$ cat config.mk
export PLATFORM = ihp-sg13g2
export DESIGN_NAME = seq_compare_unit
export DESIGN_NICKNAME = d
export VERILOG_FILES = /design/src/rtl/seq_compare_unit.sv
export SDC_FILE = /design/constraint.sdc
export NUM_CORES = 1
export LEC_CHECK = 0
export BUFFER_PORTS_ARGS = -buffer_cell sg13g2_buf_1
export CELL_PAD_IN_SITES_DETAIL_PLACEMENT = 0
export CELL_PAD_IN_SITES_GLOBAL_PLACEMENT = 2
export CORE_MARGIN = 18
export CORE_UTILIZATION = 34
export CTS_CLUSTER_SIZE = 8
export DETAILED_ROUTE_END_ITERATION = 10
export PLACE_DENSITY_LB_ADDON = 0.1
export SLEW_MARGIN = 10
export SYNTH_ARGS = -nofsm -noshare
export SYNTH_HDL_FRONTEND = slang
export SYNTH_SLANG_ARGS = --single-unit
$ cat constraint.sdc
create_clock -name clock -period 1.8 [get_ports clock]
set_clock_uncertainty 0.2 [all_clocks]
set_input_delay 0.09 -clock clock [delete_from_list [all_inputs] [get_ports clock]]
set_output_delay 0.09 -clock clock [all_outputs]
set_load 0.01 [all_outputs]
$ cat src/rtl/seq_compare_unit.sv
// Purpose: multi-cycle WIDTH-bit comparator, CHUNK bits per cycle, MSB chunk first, early exit on first difference.
// Latency: k+1 cycles from presenting an accepted pair to out_valid, k = chunks scanned (1..NCHUNK).
// Backpressure: in_ready only in IDLE; result held in DONE until out_ready, no accept on the handoff edge.
module seq_compare_unit #(
    parameter int WIDTH = 32,
    parameter int CHUNK = 8
) (
    input  logic             clock,
    input  logic             reset_n,
    input  logic             in_valid,
    output logic             in_ready,
    input  logic [WIDTH-1:0] op_a,
    input  logic [WIDTH-1:0] op_b,
    input  logic [1:0]       op_sel,
    output logic             out_valid,
    input  logic             out_ready,
    output logic             out_taken,
    output logic             out_neq,
    output logic             out_lt,
    output logic             out_ltu,
    output logic             busy
);

    localparam int NCHUNK = WIDTH / CHUNK;
    localparam int IDXW   = (NCHUNK > 1) ? $clog2(NCHUNK) : 1;
    // Flipping the sign bit turns a signed compare of the top chunk into an unsigned one.
    localparam logic [CHUNK-1:0] SIGN_MASK = CHUNK'(1) << (CHUNK - 1);

    localparam logic [1:0] OP_EQ  = 2'b00;
    localparam logic [1:0] OP_NE  = 2'b01;
    localparam logic [1:0] OP_LT  = 2'b10;

    typedef enum logic [1:0] {
        S_IDLE = 2'b00,
        S_SCAN = 2'b01,
        S_DONE = 2'b10
    } state_t;

    state_t            r_state;
    logic [WIDTH-1:0]  r_a;
    logic [WIDTH-1:0]  r_b;
    logic [1:0]        r_op;
    logic [IDXW-1:0]   r_idx;
    logic              r_in_ready;
    logic              r_busy;
    logic              r_out_valid;
    logic              r_taken;
    logic              r_neq;
    logic              r_lt;
    logic              r_ltu;

    logic [CHUNK-1:0]  w_a_chunk;
    logic [CHUNK-1:0]  w_b_chunk;
    logic              w_last;
    logic              w_neq;
    logic              w_ltu;
    logic              w_lt;
    logic              w_taken;

    // Select the chunk currently under comparison.
    always_comb begin
        w_a_chunk = '0;
        w_b_chunk = '0;
        for (int i = 0; i < NCHUNK; i++) begin
            if (r_idx == IDXW'(i)) begin
                w_a_chunk = r_a[i*CHUNK +: CHUNK];
                w_b_chunk = r_b[i*CHUNK +: CHUNK];
            end
        end
    end

    assign w_last = (r_idx == IDXW'(NCHUNK - 1));
    assign w_neq  = (w_a_chunk != w_b_chunk);
    assign w_ltu  = (w_a_chunk < w_b_chunk);
    // Only the most significant chunk carries the sign; lower chunks order unsigned.
    assign w_lt   = w_last ? ((w_a_chunk ^ SIGN_MASK) < (w_b_chunk ^ SIGN_MASK)) : w_ltu;

    // Branch condition for a differing chunk, selected by the captured op.
    always_comb begin
        w_taken = 1'b0;
        case (r_op)
            OP_EQ:   w_taken = 1'b0;
            OP_NE:   w_taken = 1'b1;
            OP_LT:   w_taken = w_lt;
            default: w_taken = w_ltu;
        endcase
    end

    // Control FSM: capture, chunk scan, and result hold with registered outputs.
    always_ff @(posedge clock) begin
        if (!reset_n) begin
            r_state     <= S_IDLE;
            r_a         <= '0;
            r_b         <= '0;
            r_op        <= '0;
            r_idx       <= '0;
            r_in_ready  <= 1'b1;
            r_busy      <= 1'b0;
            r_out_valid <= 1'b0;
            r_taken     <= 1'b0;
            r_neq       <= 1'b0;
            r_lt        <= 1'b0;
            r_ltu       <= 1'b0;
        end else begin
            case (r_state)
                S_IDLE: begin
                    if (in_valid) begin
                        r_a        <= op_a;
                        r_b        <= op_b;
                        r_op       <= op_sel;
                        r_idx      <= IDXW'(NCHUNK - 1);
                        r_in_ready <= 1'b0;
                        r_busy     <= 1'b1;
                        r_state    <= S_SCAN;
                    end
                end
                S_SCAN: begin
                    if (w_neq) begin
                        r_neq       <= 1'b1;
                        r_lt        <= w_lt;
                        r_ltu       <= w_ltu;
                        r_taken     <= w_taken;
                        r_out_valid <= 1'b1;
                        r_state     <= S_DONE;
                    end else if (r_idx == '0) begin
                        // Every chunk matched: operands are equal.
                        r_neq       <= 1'b0;
                        r_lt        <= 1'b0;
                        r_ltu       <= 1'b0;
                        r_taken     <= (r_op == OP_EQ);
                        r_out_valid <= 1'b1;
                        r_state     <= S_DONE;
                    end else begin
                        r_idx <= r_idx - IDXW'(1);
                    end
                end
                S_DONE: begin
                    if (out_ready) begin
                        r_out_valid <= 1'b0;
                        r_busy      <= 1'b0;
                        r_in_ready  <= 1'b1;
                        r_state     <= S_IDLE;
                    end
                end
                default: begin
                    r_out_valid <= 1'b0;
                    r_busy      <= 1'b0;
                    r_in_ready  <= 1'b1;
                    r_state     <= S_IDLE;
                end
            endcase
        end
    end

    assign in_ready  = r_in_ready;
    assign busy      = r_busy;
    assign out_valid = r_out_valid;
    assign out_taken = r_taken;
    assign out_neq   = r_neq;
    assign out_lt    = r_lt;
    assign out_ltu   = r_ltu;

endmodule

### After elaboration in Yosys (flattened, before gate mapping)

Cells that the tools add are included.
W data, S select, Z words.

| word-level totals | value |
|---|---|
| input bits | 70 |
| logic and storage cells | 77 |
| register bits after elaboration | 77 |

| cells by class | value |
|---|---|
| reduce and logical (&&, ||, !) cells | 11 |
| bitwise gates (word level) | 4 |
| multiplexer cells | 34 |
| add/sub/neg operators | 1 |
| eq/ne operators | 13 |
| $lt $le $gt $ge | 2 |

Operators with widths:

| operator | count |
|---|---|
| $mux W8 | 8 |
| $lt A8 B8 Y1 | 2 |
| $mux W2 | 7 |
| $mux W1 | 13 |
| $pmux W1 S3 | 4 |
| $reduce_and A3 Y1 | 3 |
| $eq A2 B2 Y1 const B | 4 |
| $ne A2 B2 Y1 const B | 4 |
| $ne A8 B8 Y1 | 1 |
| $eq A2 B1 Y1 const B | 3 |
| $logic_not A2 Y1 | 3 |
| $pmux W2 S3 | 1 |
| $not A1 Y1 | 4 |
| $pmux W2 S2 | 1 |
| $reduce_and A2 Y1 | 2 |
| $reduce_and A4 Y1 | 1 |
| $reduce_bool A2 Y1 | 2 |
| $ne A3 B3 Y1 const B | 1 |
| $sub A2 B1 Y2 const B | 1 |

### Depth between registers and ports, before layout

| logic depth | value |
|---|---|
| depth in word-level cells | 10 |
| mapped depth | 9 |

### Least setup slack after synthesis

OpenSTA, ideal clock, no wires.

| timing path | value |
|---|---|
| kind | register -> register |
| start | register r_idx[0] |
| end | register r_idx[0] |
| library setup time | 122 ps |
| path slack | 103 ps |
| period minus slack after synthesis | 1,697 ps |
| arrival | 1,375 ps |
| buffers on the path | 2 |
| cell stages (with the launch flop) | 10 |
| cell sequence | dfrbpq_1 -> buf_8 -> buf_16 -> mux4_1 -> xor2_1 -> nor4_2 -> nand2_2 -> nor4_1 -> mux2_1 -> nor2_1 |

| between the ends | value |
|---|---|
| word-level cells in the longest chain between the ends | 8 |
| elaborated cells between the ends (all ways) | 20 |

Ends and longest elaborated chain:

| element | RTL line | source |
|---|---|---|
| start, declared | 43 | `logic [IDXW-1:0] r_idx;` |
| start signal, assigned | 111 | `r_idx <= IDXW'(NCHUNK - 1);` |
| start signal, assigned | 134 | `r_idx <= r_idx - IDXW'(1);` |
| $logic_not A2 Y1 | 65, 125 |  |
| $mux W8 (4 in series) | 65 | `if (r_idx == IDXW'(i)) begin` |
| $ne A8 B8 Y1 | 73 | `assign w_neq = (w_a_chunk != w_b_chunk);` |
| $ne A2 B2 Y1 (no source line) | n/a |  |
| $reduce_and A4 Y1 (no source line) | n/a |  |

Parallel ways exist; a longest one is shown, timed or not. The select of a mux whose other input is x is not followed.
A chain may end at the register's enable or synchronous reset.

### Final worst setup path

| timing path | value |
|---|---|
| start | register r_idx[0] |
| end | register r_taken (netlist: out_taken) |

| between the ends | value |
|---|---|
| word-level cells in the longest chain between the ends | 10 |
| elaborated cells between the ends (all ways) | 22 |

Ends and longest elaborated chain:

| element | RTL line | source |
|---|---|---|
| $logic_not A2 Y1 | 65, 125 |  |
| $mux W8 (4 in series) | 65 |  |
| $not A1 Y1 (no source line) | n/a |  |
| $lt A8 B8 Y1 | 76 | `assign w_lt = w_last ? ((w_a_chunk ^ SIGN_MASK) < (w_b_chunk ^ SIGN_MASK)) : w_ltu;` |
| $mux W1 | 76 |  |
| $pmux W1 S3 | 81 | `case (r_op)` |
| $mux W1 | 118 | `if (w_neq) begin` |
| end signal, assigned | 122 | `r_taken <= w_taken;` |
| end signal, assigned | 130 | `r_taken <= (r_op == OP_EQ);` |
| end, declared | 47 | `logic r_taken;` |

Parallel ways exist; a longest one is shown, timed or not.

==> metrics.txt <==
DRC=0; crit-path cells=buf_8, mux4_1, xor2_1, nor4_2, buf_1, buf_1, buf_1, nand3_1, o21ai_1, a221oi_1; DR pass1 iterations=4; TritonCTS clock tree=done; CP Max Fanout=8; syn_area_per_cell=around 18 µm²; overall power=around 5200 µW; die height=roughly 180 µm; Final Setup Violations=0; period utilization=between 90 and 100%; number of DRC markers in iteration 0=around 170; CTS Sinks=77; Starting Density=34.56%; Layout area overhead=47.07%; GRT Total Usage=under 10%; total gr overflow=0; Worst Tran Pin Value=approximately 0.24 ns; FF/Latch Area=3776 µm²; status=finished with violations; RSZ-0062 raised after global routing=true; vias in the first global route=between 3000 and 4000; antenna-violating nets left=0; final WL=~15 mm; Fmax=approximately 0.56 GHz; flops & latches, synth=between 70 and 80; leakage power=slightly above 0.7 µW; Worst-Skew Late Latency=0.29 ns; Worst EP arrival=around 1.7 ns; hold_ws=0.09618 ns; CP dominant cell by count=buf_1; Slew Limit Fails=0; placer congestion estimate=roughly 0.49; share of cells above drive strength 1=between 4 and 5%; max-fanout violation count=1; Max Root-Sink Buffers=2; final layout net count=around 770; vias per cell=between 4 and 5; n_taps=0; failing checks=fanout limit; worst rel slew slack=90.36%; ANT cells=0; clock buffer count from CTS=17; Buf/Inv on CP=4; CP max stage cell=mux4_1; Critical Path Source Type=flop; Post-Syn Area=around 7200 µm²; Rows=38; Crit Path Category=flop to flop; Setup TNS=0 ns; commonest non-fill, non-tap cells in the layout=137 x buf_1, 77 x tiehi, 75 x dfrbpq_1, 75 x dlygate4sd3_1, 74 x nand2b_1; depth of the CTS H-tree=4; fillers=1231; largest net degree at the start of global routing=17; fin crit period=about 1.8 ns; root buffer cell=buf_8; die width=181.7 µm; Ports=77; commonest non-fill, non-tap cell in the layout=buf_1; max-cap violation count=0; CP delay by family, top=buffers and inverters; crit-path max cell delay=0.25 ns; die footprint=between 30000 and 40000 µm²; global-route wire length before repair=24.47 mm; initial antenna violation count=0; Clk pin slew, worst setup/hold paths=around 0.03 ns; worst path required time=between 1.5 and 2 ns; core footprint=~21000 µm²; worst vdd ir=a little over 20 mV; buffers added on ports=between 70 and 80; Setup crit end kind=flop; DP Worst Slack=-0.09224 ns; Pwr Density=roughly 500 nW/µm²; post-synth cell types=26; area of the multi-input gates=roughly 3100 µm²; final worst slack=roughly 0.025 ns; final hold vios=0; wire per inst=approximately 22 µm; Post-Syn Instances=~410; sequential share of the synthesized area=approximately 52%; HPWL after DPL=about 12 mm; Vias=about 3500; synth warn=1; Hold Path Class=flop to flop
metrics by stage:
step | instance area (µm²) | cells | utilization, %
after floorplan | 7771 | 483 | -
after global placement | 8511 | 590 | 40.74
after detailed placement | 8511 | 590 | 40.74
after CTS | 10580 | 692 | 50.64
after global routing | 10620 | 697 | 50.83
final | 10620 | 697 | 50.83
tightest hold or removal path: stages, from the launching register on:
cell and delay [ns]:
dfrbpq_1 0.18, nand3_1 0.05, o21ai_1 0.04
per-layer routing:
metal	track usage (%)	share of wire, %	wire length [µm]
Metal2	16.84	56	8444
Metal3	9.881	43	6426
Metal4	0	1.1	167
Metal5	0	0	0
layout make-up:
type	count	share of cell area [%]
repair buffers	222	22.21
clock buffers	17	7.057
flip-flops and latches	77	35.56
clock inverters	3	0.1538
inverters	9	0.4614
tie cells	77	5.263
multi-input cells	292	29.29
cells in the mapped netlist:
| library cell | n | area (µm²) |
|---|---|---|
| mux4_1 | 16 | 609.6 |
| nand3_1 | 7 | 63.50 |
| a22oi_1 | 2 | 21.70 |
| nor2b_1 | 5 | 45.36 |
| nor4_1 | 2 | 21.77 |
| o21ai_1 | 13 | 117.9 |
| nand2_2 | 1 | 10.89 |
| a21o_1 | 2 | 25.40 |
| buf_1 | 22 | 159.7 |
| buf_16 | 1 | 45.36 |
| buf_8 | 2 | 47.17 |
| inv_1 | 9 | 48.99 |
| nor2_1 | 11 | 79.83 |
| a221oi_1 | 2 | 29.03 |
| nor4_2 | 2 | 43.55 |
| buf_4 | 3 | 43.55 |
| dfrbpq_1 | 77 | 3772 |
| nand2_1 | 69 | 500.8 |
| and2_1 | 1 | 9.072 |
| nor3_1 | 2 | 18.14 |
| a21oi_1 | 71 | 644.1 |
| nand2b_1 | 74 | 671.3 |
| mux2_1 | 3 | 54.43 |
| nand3b_1 | 1 | 12.70 |
| xor2_1 | 8 | 116.1 |
| tiehi | 1 | 7.258 |
path summary, 6_finish.rpt:
check	startpoint	endpoint	slack [ns]	cells past startpoint
min reg2reg	out_lt$_SDFFE_PN0P_	out_lt$_SDFFE_PN0P_	0.1	2
max reg2reg	r_idx[0]$_SDFFE_PN0P_	out_taken$_SDFFE_PN0P_	0.03	10
min	out_lt$_SDFFE_PN0P_	out_lt$_SDFFE_PN0P_	0.1	2
max	r_idx[0]$_SDFFE_PN0P_	out_taken$_SDFFE_PN0P_	0.03	10
cells by family (layout without fill, tap and decap cells):
kind of cell              Yosys count  after routing  share of synthesized area (%)
other                               1             77                         0.1005
buffers and inverters              37            251                          4.775
muxes                              19             19                          9.198
xor gates and xnor gates            8              8                          1.608
DFF                                77             77                          52.25
and+or+nand+nor                   175            175                          20.46
AOI/OAI and AO/OA                  90             90                          11.61
registers in the layout, summed over array words and instances, names as in the netlist:
name / flops
out_taken: 1
out_ltu: 1
out_valid: 1
busy: 1
in_ready: 1
r_op: 2
r_state: 2
out_lt: 1
out_neq: 1
r_idx: 2
r_a: 32
r_b: 32
repair_timing:
| action | CTS | global route |
|---|---|---|
| cloned | 0 | 0 |
| hold endpoints to repair | 76 | 0 |
| pin swaps | 2 | 5 |
| hold buffers | 75 | 0 |
| endpoints found under the setup margin | 7 | 9 |
| resized for setup | 7 | 0 |
| setup buffers | 7 | 5 |
report_power, final:
| part | internal (µW) | switching (µW) |
|---|---|---|
| Clock | 1330 | 565 |
| Sequential | 2490 | 62.4 |
| Combinational | 441 | 312 |
| Total | 4260 | 940 |
Note: power is estimated with default switching activity, not from simulation.
